--- src/rtl/iz_param_loader.sv ---
// Byte-serial loader for the Izhikevich a/b/c/d parameters with an atomic four-word commit.
// Define IZ_LOADER_CHECKSUM_EN to require a trailing XOR checksum byte on every frame.
module iz_param_loader #(
  parameter logic signed [15:0] A_DEFAULT = 16'sd1,
  parameter logic signed [15:0] B_DEFAULT = 16'sd13,
  parameter logic signed [15:0] C_DEFAULT = -16'sd4160,
  parameter logic signed [15:0] D_DEFAULT = 16'sd512,
  parameter int unsigned        TIMEOUT   = 255
) (
  input  logic               clk,
  input  logic               reset,
  input  logic               load_start,
  input  logic [7:0]         data_in,
  input  logic               data_valid,
  output logic signed [15:0] param_a,
  output logic signed [15:0] param_b,
  output logic signed [15:0] param_c,
  output logic signed [15:0] param_d,
  output logic               params_ready,
  output logic               busy,
  output logic               load_done,
  output logic               load_error,
  output logic [3:0]         byte_count
);

  localparam logic [1:0] StIdle   = 2'd0;
  localparam logic [1:0] StLoad   = 2'd1;
  localparam logic [1:0] StCommit = 2'd2;

`ifdef IZ_LOADER_CHECKSUM_EN
  localparam logic [3:0] LastByte = 4'd8;
`else
  localparam logic [3:0] LastByte = 4'd7;
`endif

  // Abort fires on the idle cycle that would bring the count up to TIMEOUT.
  localparam logic [15:0] IdleLimit = 16'(TIMEOUT - 1);

  logic [1:0]  state_q, state_d;
  logic [7:0]  shadow_q [8];
  logic [7:0]  shadow_d [8];
  logic [3:0]  byte_count_q, byte_count_d;
  logic [15:0] idle_cnt_q, idle_cnt_d;
  logic [15:0] param_a_q, param_a_d;
  logic [15:0] param_b_q, param_b_d;
  logic [15:0] param_c_q, param_c_d;
  logic [15:0] param_d_q, param_d_d;
  logic        params_ready_q, params_ready_d;
  logic        valid_set_q, valid_set_d;
  logic        busy_q, busy_d;
  logic        load_done_q, load_done_d;
  logic        load_error_q, load_error_d;
  logic        frame_ok;
  logic        abort;

`ifdef IZ_LOADER_CHECKSUM_EN
  logic [7:0] shadow_xor;

  always_comb begin
    shadow_xor = 8'h00;
    for (int i = 0; i < 8; i++) begin
      shadow_xor = shadow_xor ^ shadow_q[i];
    end
  end

  assign frame_ok = (data_in == shadow_xor);
`else
  assign frame_ok = 1'b1;
`endif

  always_comb begin
    state_d        = state_q;
    shadow_d       = shadow_q;
    byte_count_d   = byte_count_q;
    idle_cnt_d     = idle_cnt_q;
    param_a_d      = param_a_q;
    param_b_d      = param_b_q;
    param_c_d      = param_c_q;
    param_d_d      = param_d_q;
    params_ready_d = params_ready_q;
    valid_set_d    = valid_set_q;
    load_done_d    = 1'b0;
    load_error_d   = load_error_q;
    abort          = 1'b0;

    case (state_q)
      StIdle, StLoad: begin
        if (load_start) begin
          // Start and restart share one path; a coincident byte is dropped.
          state_d        = StLoad;
          byte_count_d   = 4'd0;
          idle_cnt_d     = 16'd0;
          load_error_d   = 1'b0;
          params_ready_d = 1'b0;
          for (int i = 0; i < 8; i++) begin
            shadow_d[i] = 8'h00;
          end
        end else if (state_q == StLoad) begin
          if (data_valid) begin
            idle_cnt_d   = 16'd0;
            byte_count_d = byte_count_q + 4'd1;
            if (!byte_count_q[3]) begin
              shadow_d[byte_count_q[2:0]] = data_in;
            end
            if (byte_count_q == LastByte) begin
              if (frame_ok) begin
                state_d = StCommit;
              end else begin
                abort = 1'b1;
              end
            end
          end else if (idle_cnt_q == IdleLimit) begin
            abort = 1'b1;
          end else begin
            idle_cnt_d = idle_cnt_q + 16'd1;
          end
        end
      end
      StCommit: begin
        param_a_d      = {shadow_q[1], shadow_q[0]};
        param_b_d      = {shadow_q[3], shadow_q[2]};
        param_c_d      = {shadow_q[5], shadow_q[4]};
        param_d_d      = {shadow_q[7], shadow_q[6]};
        params_ready_d = 1'b1;
        valid_set_d    = 1'b1;
        load_done_d    = 1'b1;
        state_d        = StIdle;
      end
      default: begin
        state_d = StIdle;
      end
    endcase

    if (abort) begin
      state_d        = StIdle;
      load_error_d   = 1'b1;
      params_ready_d = valid_set_q;
    end
  end

  assign busy_d = (state_d != StIdle);

  always_ff @(posedge clk) begin
    if (reset) begin
      state_q        <= StIdle;
      byte_count_q   <= 4'd0;
      idle_cnt_q     <= 16'd0;
      param_a_q      <= A_DEFAULT;
      param_b_q      <= B_DEFAULT;
      param_c_q      <= C_DEFAULT;
      param_d_q      <= D_DEFAULT;
      params_ready_q <= 1'b0;
      valid_set_q    <= 1'b0;
      busy_q         <= 1'b0;
      load_done_q    <= 1'b0;
      load_error_q   <= 1'b0;
      for (int i = 0; i < 8; i++) begin
        shadow_q[i] <= 8'h00;
      end
    end else begin
      state_q        <= state_d;
      byte_count_q   <= byte_count_d;
      idle_cnt_q     <= idle_cnt_d;
      param_a_q      <= param_a_d;
      param_b_q      <= param_b_d;
      param_c_q      <= param_c_d;
      param_d_q      <= param_d_d;
      params_ready_q <= params_ready_d;
      valid_set_q    <= valid_set_d;
      busy_q         <= busy_d;
      load_done_q    <= load_done_d;
      load_error_q   <= load_error_d;
      shadow_q       <= shadow_d;
    end
  end

  assign param_a      = param_a_q;
  assign param_b      = param_b_q;
  assign param_c      = param_c_q;
  assign param_d      = param_d_q;
  assign params_ready = params_ready_q;
  assign busy         = busy_q;
  assign load_done    = load_done_q;
  assign load_error   = load_error_q;
  assign byte_count   = byte_count_q;

endmodule
--- config.mk ---
export PLATFORM = ihp-sg13g2
export DESIGN_NAME = iz_param_loader
export DESIGN_NICKNAME = d
export VERILOG_FILES = /design/src/rtl/iz_param_loader.sv
export SDC_FILE = /design/constraint.sdc
export NUM_CORES = 1
export LEC_CHECK = 0
export ABC_CLOCK_PERIOD_IN_PS = 1290
export BUFFER_PORTS_ARGS = -buffer_cell sg13g2_buf_2
export CAP_MARGIN = 20
export CORE_MARGIN = 20
export CORE_UTILIZATION = 45
export DETAILED_ROUTE_END_ITERATION = 10
export GPL_ROUTABILITY_DRIVEN = 0
export HOLD_SLACK_MARGIN = 0.15
export PLACE_DENSITY = 0.64
export SYNTH_ARGS = -nofsm -noshare
export SYNTH_HDL_FRONTEND = slang
export SYNTH_SLANG_ARGS = --single-unit
--- constraint.sdc ---
create_clock -name clk -period 1.29 [get_ports clk]
set_input_delay 0.0645 -clock clk [delete_from_list [all_inputs] [get_ports clk]]
set_output_delay 0.0645 -clock clk [all_outputs]
set_load 0.01 [all_outputs]
==> results.json, run 1 <==
{
  "outcome": "finished, violations left",
  "violations": "max-fanout violations",
  "finalHoldViolCount": 0,
  "viasPerCell": 5.06,
  "fmax_mhz": 811,
  "combPwrFrac_pct": 2.3,
  "grt_remaining_overflow": 0,
  "drtIter0Drc": 249,
  "clk_latency_ns": 0.37,
  "yosysUniqueCellTypes": 30,
  "hold_ws_ns": 0.245,
  "diodes": 0,
  "netSwitchingPower_mw": 1.82,
  "synth_top_area_share_pct": 59.2,
  "drt_pass1_iterations": 4,
  "slew-limit-headroom_pct": 88.2,
  "synthTopCellsByArea": "dfrbpq_1 59%, nand2_1 11%, o21ai_1 5.6%",
  "ys_seq_area_share_pct": 59.2,
  "period_minus_slack_ns": 1.23,
  "vdd_drop_max_uv": 14800,
  "instances_no_fill": 1098,
  "skew_ns": 0.00372,
  "design.die.area_um2": 43600,
  "grt_pass1_vias": 5852,
  "final_cell_mix": "202 x nand2_1, 155 x dfrbpq_1, 155 x tiehi",
  "antenna_found_initial": 0,
  "crit_arrival_ns": 1.48,
  "p_leak_nw": 769,
  "dr_total_vias": 5551,
  "rsz0062_at_grt": "no",
  "die_y_um": 209,
  "root_buffer": "buf_8",
  "port_buffers": 83,
  "maxCapViolCount": 0,
  "internal_power_mw": 10.2,
  "syn_inst": 771,
  "tritoncts": "done",
  "wl_per_cell_um": 21.8,
  "hpwl_mm": 17.7,
  "core_area_um2": 27400,
  "p_sw_share_pct": 15.1,
  "nWellTaps": 0,
  "clock_path_buffers": 3,
  "ios": 84,
  "grt_start_max_net_pins": 17,
  "rows": 43,
  "fin_crit_sh_pct": 95.5,
  "worst_setup_path_end_kind": "flop",
  "drt-total-wl_mm": 23.9,
  "start_util_pct": 46.8,
  "holdCritPathClass": "in -> reg",
  "seqCellArea_um2": 7590,
  "grt.total_usage_pct": 7.54,
  "critPathKind": "reg -> reg",
  "grt_pass1_wl_mm": 37.2,
  "start_kind": "flop",
  "drv_fanout": 1,
  "setup_tns_ns": 0,
  "clk_pin_slew_worst_paths_ns": 0.03,
  "cp.required_ns": 1.54,
  "drive_gt1_share_pct": 14.4,
  "worstMarginPinSlew_ns": 0.297,
  "place_inst": 1031,
  "syn_area_per_cell_um2": 16.6,
  "antenna_left": 0,
  "power_density_nw_per_um2": 729,
  "nFillCells": 1456,
  "die_width_um": 209,
  "power_frac_seq_pct": 53.8,
  "crit_path_max_fanout": 6,
  "utilization_pct": 60.4,
  "cts_buffers": 49,
  "yosys.area.top_type": "dfrbpq_1",
  "syn-cell-area_um2": 12800,
  "clock_sinks": 155,
  "multiInputGateArea_um2": 4210,
  "setup_violations": 0,
  "htree_levels": 5,
  "area_growth_pct": 28.9,
  "fin_nets": 1107,
  "drc": 0,
  "slew_violations": 0,
  "yosys_register_bits": 155,
  "synth_warnings": 1,
  "layout_commonest_cell": "nand2_1",
  "p_clk_share_pct": 43.9
}
## kinds of logic after synthesis
| kind of cell | share of synthesized area [%] |
|---|---|
| buf+inv | 7.90 |
| simple gates | 20.4 |
| mux | 0.991 |
| other cells | 0.0566 |
| xor+xnor | 0.340 |
| flops | 59.2 |
| compound gates | 11.1 |
## flip-flops by register name, indices dropped and copies added (netlist names)
name          flops
valid_set_q       1
param_b          16
busy              1
state_q           2
shadow_q         64
byte_count        4
load_error        1
param_c          16
idle_cnt_q       16
param_d          16
params_ready      1
param_a          16
load_done         1
## final cells by class
class	count	area share (%)
clock buffers	49	9.10
multi-input cells	477	25.5
clock inverters	5	0.165
repair buffers	183	10.1
inverters	74	2.44
tie cells	155	6.81
flip-flops and latches	155	45.9
## critical path, stage by stage, from the launching register on
cell and delay (ns):
dfrbpq_1 0.23, nor2b_1 0.24, nand3_1 0.14, a21oi_1 0.09, dlygate4sd3_1 0.38, nor4_1 0.04
## Yosys cell counts
cell type / instances
dfrbpq_1: 155
nor4_2: 8
nand3_1: 21
and2_1: 11
a221oi_1: 2
inv_1: 74
tiehi: 1
nand3b_1: 3
nor2_1: 22
or4_1: 4
nand2_1: 202
nand2b_1: 6
xor2_1: 1
nand4_1: 7
nor2b_1: 4
nor4_1: 6
buf_4: 9
or2_1: 6
buf_2: 26
xnor2_1: 2
buf_8: 2
a21o_1: 4
o21ai_1: 79
mux2_1: 7
nor3_1: 8
buf_1: 27
and4_1: 1
or3_1: 4
a22oi_1: 1
a21oi_1: 68
## per-stage QoR
stage	setup slack [ns]	power [mW]	area (um2)
after global routing	0.0106	12.4	16500
after global placement	0.0486	6.78	14800
final	0.0576	12.1	16500
after floorplan	0.248	6.72	13900
after CTS	0.0370	12.1	16500
after detailed placement	-0.0786	6.78	14800
## power by group through the flow
stage               clock network (mW)  logic, mW  registers (mW)
global route                      5.59      0.314            6.48
CTS                               5.37      0.271            6.48
global placement                     0      0.247            6.53
finish                            5.30      0.278            6.48
detailed placement                   0      0.247            6.53
floorplan                            0      0.191            6.53
## routing by layer
layer   wire [um]  track usage [%]
Metal2      12900             18.3
Metal3      10700             12.5
Metal4        336                0
Metal5          0                0
## worst paths after layout
| path | start | endpoint | slack, ns | cells after the start |
|---|---|---|---|---|
| worst max-delay path | byte_count[3]$_SDFFE_PP0P_ | state_q[0]$_SDFF_PP0_ | 0.06 | 5 |
| worst min register to register | shadow_q[48]$_SDFFE_PP0P_ | param_a[8]$_SDFFE_PP0P_ | 0.29 | 2 |
| worst max register to register | byte_count[3]$_SDFFE_PP0P_ | state_q[0]$_SDFF_PP0_ | 0.06 | 5 |
| worst min-delay path | reset | load_error$_SDFFE_PP0P_ | 0.24 | 3 |
## what timing repair did
item | in CTS | in global routing
pin swaps | 0 | 1
gates resized for setup | 2 | 2
endpoints found under the setup margin | 8 | 16
endpoints found under the hold margin | 79 | 0
hold buffers | 12 | 0
cloned | 0 | 0
setup buffers | 0 | 1
No activity file was read; power rests on OpenSTA's default activity.
==> inputs of run 2 (changes only) <==
--- a/config.mk
+++ b/config.mk
@@ -14,6 +14,7 @@
 export GPL_ROUTABILITY_DRIVEN = 0
 export HOLD_SLACK_MARGIN = 0.15
 export PLACE_DENSITY = 0.64
+export SETUP_SLACK_MARGIN = 0.5
 export SYNTH_ARGS = -nofsm -noshare
 export SYNTH_HDL_FRONTEND = slang
 export SYNTH_SLANG_ARGS = --single-unit
==> run 2 against run 1 <==
  * The run still ends with max-fanout violations unresolved
  * Die area unchanged
  * Final cell count increased by 5.6%
  * Power increased by 1.4%
  * Largest cell class unchanged
  * Largest power group unchanged
==> results.json, run 2 (synthesis results as in run 1) <==
{
  "start_util_pct": 46.8,
  "ios": 84,
  "hpwl_mm": 17.6,
  "nWellTaps": 0,
  "rows": 43,
  "setup_ws_ns": 0.214,
  "reg2reg_from": "state_q[0]$_SDFF_PP0_",
  "finalHoldViolCount": 0,
  "drv_fanout": 1,
  "outcome": "finished, violations left",
  "grt_remaining_overflow": 0,
  "grt_pass1_wl_mm": 41.2,
  "tritoncts": "done",
  "metal3_usage_pct": 13.1,
  "p_total_mw": 12.2,
  "maxCapViolCount": 0,
  "slew-limit-headroom_pct": 90.2,
  "rsz0062_at_grt": "yes",
  "clock_sinks": 155,
  "clock_path_buffers": 3,
  "cp-startpoint": "state_q[0]$_SDFF_PP0_",
  "die_width_um": 209,
  "drc": 0,
  "slew_violations": 0,
  "setup_violations": 0,
  "use_metal4_pct": 0.185,
  "period_minus_slack_ns": 1.08,
  "drive_gt1_share_pct": 39.3,
  "seqCellArea_um2": 7630,
  "holdCritPathClass": "in -> reg",
  "skew_ns": 0.0179,
  "antenna_found_initial": 0,
  "critPathKind": "reg -> reg",
  "core_area_um2": 27400,
  "crit_arrival_ns": 1.33,
  "power_density_nw_per_um2": 635,
  "die_y_um": 209,
  "htree_levels": 5,
  "port_buffers": 83,
  "metal4_length_um": 942,
  "top_usage_layer": "Metal2",
  "antenna_left": 0,
  "viasPerCell": 5.23,
  "diodes": 0,
  "nFillCells": 1235,
  "fin_nets": 1167,
  "area_growth_pct": 50.2,
  "largest_reg_flops": 64,
  "final_area_um2": 19300,
  "drt-total-wl_mm": 27.6,
  "crit_path_max_fanout": 8,
  "dp_slack_ns": 0.0514,
  "vdd_drop_max_uv": 11400,
  "grt_use_metal2_pct": 20.9,
  "grt_pass1_vias": 6266,
  "setup_tns_ns": 0,
  "fmax_mhz": 930,
  "holdCritStartpoint": "load_start",
  "drtIter0Drc": 317,
  "dr_total_vias": 6065,
  "violations": "max-fanout violations",
  "root_buffer": "buf_8",
  "multiInputGateArea_um2": 5130,
  "cp.required_ns": 1.54,
  "regMostFlops": "shadow_q",
  "cts_buffers": 49,
  "layout_commonest_cell": "tiehi",
  "placed_area_um2": 14800,
  "drt_pass1_iterations": 4,
  "worstMarginPinSlew_ns": 0.247,
  "wl_metal2_mm": 15.1,
  "p_leak_nw": 673,
  "grt_start_max_net_pins": 17,
  "hold_ws_ns": 0.171,
  "final_cell_mix": "155 x tiehi, 138 x nand2_2, 134 x dfrbpq_1",
  "wl_per_cell_um": 23.8,
  "clk_pin_slew_worst_paths_ns": 0.03,
  "worst_setup_path_end_kind": "flop",
  "grt.total_usage_pct": 8.34,
  "wl_metal3_mm": 11.5,
  "design.die.area_um2": 43600,
  "fin_crit_sh_pct": 83.4,
  "start_kind": "flop",
  "clk_latency_ns": 0.38
}
[run 2: where the power goes]
part | switching (mW) | total, mW | internal (mW)
Sequential | 0.0123 | 6.49 | 6.47
Clock | 1.64 | 5.34 | 3.70
Combinational | 0.249 | 0.393 | 0.144
Total | 1.90 | 12.2 | 10.3
[run 2: worst max-delay path, stage by stage (launching register included)]
cell,delay (ns)
dfrbpq_2,0.22
a21oi_2,0.10
or2_2,0.22
buf_2,0.11
o21ai_1,0.10
buf_4,0.15
o21ai_1,0.07
[run 2: final timing paths]
check	slack, ns	to	cells after the start
worst max-delay path	0.21	shadow_q[23]$_SDFFE_PP0P_	6
worst min-delay path	0.17	idle_cnt_q[6]$_SDFFE_PP0P_	5
worst max register to register	0.21	shadow_q[23]$_SDFFE_PP0P_	6
worst min register to register	0.29	param_a[13]$_SDFFE_PP0P_	2
[run 2: layer usage]
layer	vias up	share of wire [%]
Metal5	-	0.036
Metal4	2	3.4
Metal3	148	42
Metal2	2680	55
Metal1	3235	-
[run 2: what timing repair did]
item | 4_1_cts | 5_1_grt
setup endpoints to repair | 158 | 166
hold endpoints to repair | 74 | 8
setup buffers | 50 | 18
pin swaps | 89 | 36
gates resized for setup | 276 | 73
hold buffers | 16 | 1
[run 2: final cells by class]
cell class	instances	area share, %
clock buffers	50	7.85
clock inverters	5	0.141
inverters	74	2.16
multi-input cells	477	26.7
flip-flops and latches	155	39.6
tie cells	155	5.84
repair buffers	243	17.7
[run 2: stage by stage]
stage,utilization (%),std cells
after floorplan,-,925
after global placement,54.2,1019
after detailed placement,54.2,1019
after CTS,68.3,1140
after global routing,70.3,1159
final,70.3,1159
==> inputs of run 3 (changes only) <==
--- a/config.mk
+++ b/config.mk
@@ -5,7 +5,7 @@
 export SDC_FILE = /design/constraint.sdc
 export NUM_CORES = 1
 export LEC_CHECK = 0
-export ABC_CLOCK_PERIOD_IN_PS = 1290
+export ABC_CLOCK_PERIOD_IN_PS = 1100
 export BUFFER_PORTS_ARGS = -buffer_cell sg13g2_buf_2
 export CAP_MARGIN = 20
 export CORE_MARGIN = 20
==> constraint.sdc (replaced) <==
create_clock -name clk -period 1.1 [get_ports clk]
set_input_delay 0.055 -clock clk [delete_from_list [all_inputs] [get_ports clk]]
set_output_delay 0.055 -clock clk [all_outputs]
set_load 0.01 [all_outputs]
==> run 3 against run 2 <==
  * The run ends with negative hold slack, max-fanout violations unresolved
  * Final cell count rose by 4.9%
  * Worst setup slack got worse by 0.18 ns
  * Via count rose by 0.63%
  * Clock skew is 0.0091 ns lower
  * Combinational power up 17%
  * Cell area up 0.92%
  * Critical endpoint is now shadow_q[21]$_SDFFE_PP0P_
==> results.json, run 3 (synthesis results as in run 1) <==
{
  "outcome": "finished, violations left",
  "violations": "negative hold slack, max-fanout violations",
  "instances_no_fill": 1216,
  "root_buffer": "buf_8",
  "wl_metal3_mm": 11.2,
  "p_sw_share_pct": 15.6,
  "drive_gt1_share_pct": 32.3,
  "core_area_um2": 27400,
  "layout_commonest_cell": "tiehi",
  "p_total_mw": 14.3,
  "final_area_um2": 19400,
  "maxCapViolCount": 0,
  "ios": 84,
  "wl_per_cell_um": 22.7,
  "metal4_length_um": 367,
  "place_inst": 1032,
  "drt_pass1_iterations": 4,
  "hold_ws_ns": -0.0979,
  "htree_levels": 5,
  "antenna_left": 0,
  "grt_pass1_vias": 6255,
  "fmax_mhz": 943,
  "cp.required_ns": 1.35,
  "tritoncts": "done",
  "holdCritPathClass": "in -> reg",
  "slew_violations": 0,
  "netSwitchingPower_mw": 2.23,
  "cts_buffers": 49,
  "regMostFlops": "shadow_q",
  "finalHoldViolCount": 3,
  "regToRegSetupSlack_ns": 0.04,
  "grt_start_max_net_pins": 17,
  "crit_top_cell": "o21ai_1",
  "vdd_drop_max_uv": 19000,
  "internal_power_mw": 12.1,
  "fin_nets": 1223,
  "power_density_nw_per_um2": 738,
  "diodes": 0,
  "highest_layer": "Metal4",
  "clock_path_buffers": 3,
  "start_util_pct": 46.8,
  "drtIter0Drc": 271,
  "drc": 0,
  "largest_reg_flops": 64,
  "hpwl_mm": 18.1,
  "slowest_stage": "dfrbpq_2",
  "wl_metal2_mm": 16.0,
  "drv_fanout": 1,
  "slew-limit-headroom_pct": 90.3,
  "area_growth_pct": 51.6,
  "placed_area_um2": 15200,
  "worstMarginPinSlew_ns": 0.243,
  "p_leak_nw": 662,
  "power_frac_seq_pct": 53.0,
  "clk_latency_ns": 0.37,
  "viasPerCell": 5.02,
  "setup_violations": 0,
  "die_width_um": 209,
  "antenna_found_initial": 0,
  "crit_path_max_fanout": 8,
  "rows": 43,
  "start_kind": "flop",
  "crit_path_max_incr_delay_ns": 0.20,
  "fin_crit_sh_pct": 96.4,
  "drt-total-wl_mm": 27.6,
  "dr_total_vias": 6103,
  "grt_pass1_wl_mm": 40.4,
  "nWellTaps": 0,
  "port_buffers": 83,
  "clock_sinks": 155,
  "design.die.area_um2": 43600,
  "die_y_um": 209,
  "clk_pin_slew_worst_paths_ns": 0.02,
  "final_cell_mix": "155 x tiehi, 125 x buf_1, 122 x dfrbpq_1",
  "grt.total_usage_pct": 8.14,
  "setup_tns_ns": 0,
  "rsz0062_at_grt": "yes",
  "setup_ws_ns": 0.0393,
  "p_clk_share_pct": 43.8,
  "combPwrFrac_pct": 3.2,
  "worst_setup_path_end_kind": "flop",
  "crit_family": "buffers and inverters",
  "crit_arrival_ns": 1.31,
  "path_cells": "buf_1, a21oi_2, or2_1, buf_2, o21ai_1, buf_4, o21ai_1",
  "grt_remaining_overflow": 0,
  "critPathKind": "reg -> reg",
  "crit_buf_inv": 3,
  "dp_slack_ns": 0.0279,
  "period_minus_slack_ns": 1.06,
  "skew_ns": 0.00888
}
[run 3: timing repair]
item / 4_1_cts / 5_1_grt
hold endpoints to repair: 82 / 18
pin swaps: 33 / 36
hold buffers: 9 / 3
gates cloned: 0 / 0
setup buffers: 87 / 29
gates resized for setup: 164 / 104
setup endpoints to repair: 227 / 227
[run 3: final cells by class]
type / count / area (um2)
fillers: 1233 / 7950
flip-flops and latches: 155 / 7650
multi-input cells: 477 / 4820
repair buffers: 299 / 3880
clock buffers: 51 / 1520
tie cells: 155 / 1120
inverters: 74 / 408
clock inverters: 5 / 27.2
[run 3: final timing paths]
check	startpoint	end	depth (start not counted)
max	state_q[0]$_SDFF_PP0_	shadow_q[21]$_SDFFE_PP0P_	7
min	reset	busy$_SDFF_PP0_	2
max reg2reg	state_q[0]$_SDFF_PP0_	shadow_q[21]$_SDFFE_PP0P_	7
min reg2reg	shadow_q[36]$_SDFFE_PP0P_	param_b[12]$_SDFFE_PP0P_	2
[run 3: worst register-to-register path, delay by kind of cell, from the launching register on]
family,cells,stage delay [ns]
AO/OA/AOI/OAI,3,0.27
flip-flops,1,0.20
AND/OR/NAND/NOR,1,0.14
buffers and inverters,3,0.34
[run 3: metal layers]
| layer | GRT usage (%) | vias up |
|---|---|---|
| Metal1 | - | 3349 |
| Metal2 | 20.9 | 2678 |
| Metal3 | 12.5 | 76 |
| Metal4 | 0.0617 | 0 |
| Metal5 | 0 | - |
[run 3: stage by stage]
step / utilization (%) / hold WS, ns
floorplan: - / 0.222
global placement: 55.6 / 0.279
detailed placement: 55.6 / 0.283
CTS: 67.4 / -0.120
global route: 71.0 / -0.128
finish: 71.0 / -0.0979
[run 3: power by group through the flow]
stage                     Clock [mW]  Sequential, mW  Combinational, mW
after floorplan                    0            7.66              0.251
after global placement             0            7.66              0.334
after detailed placement           0            7.66              0.336
after CTS                       6.31            7.60              0.405
after global routing            6.60            7.60              0.500
final                           6.28            7.61              0.458
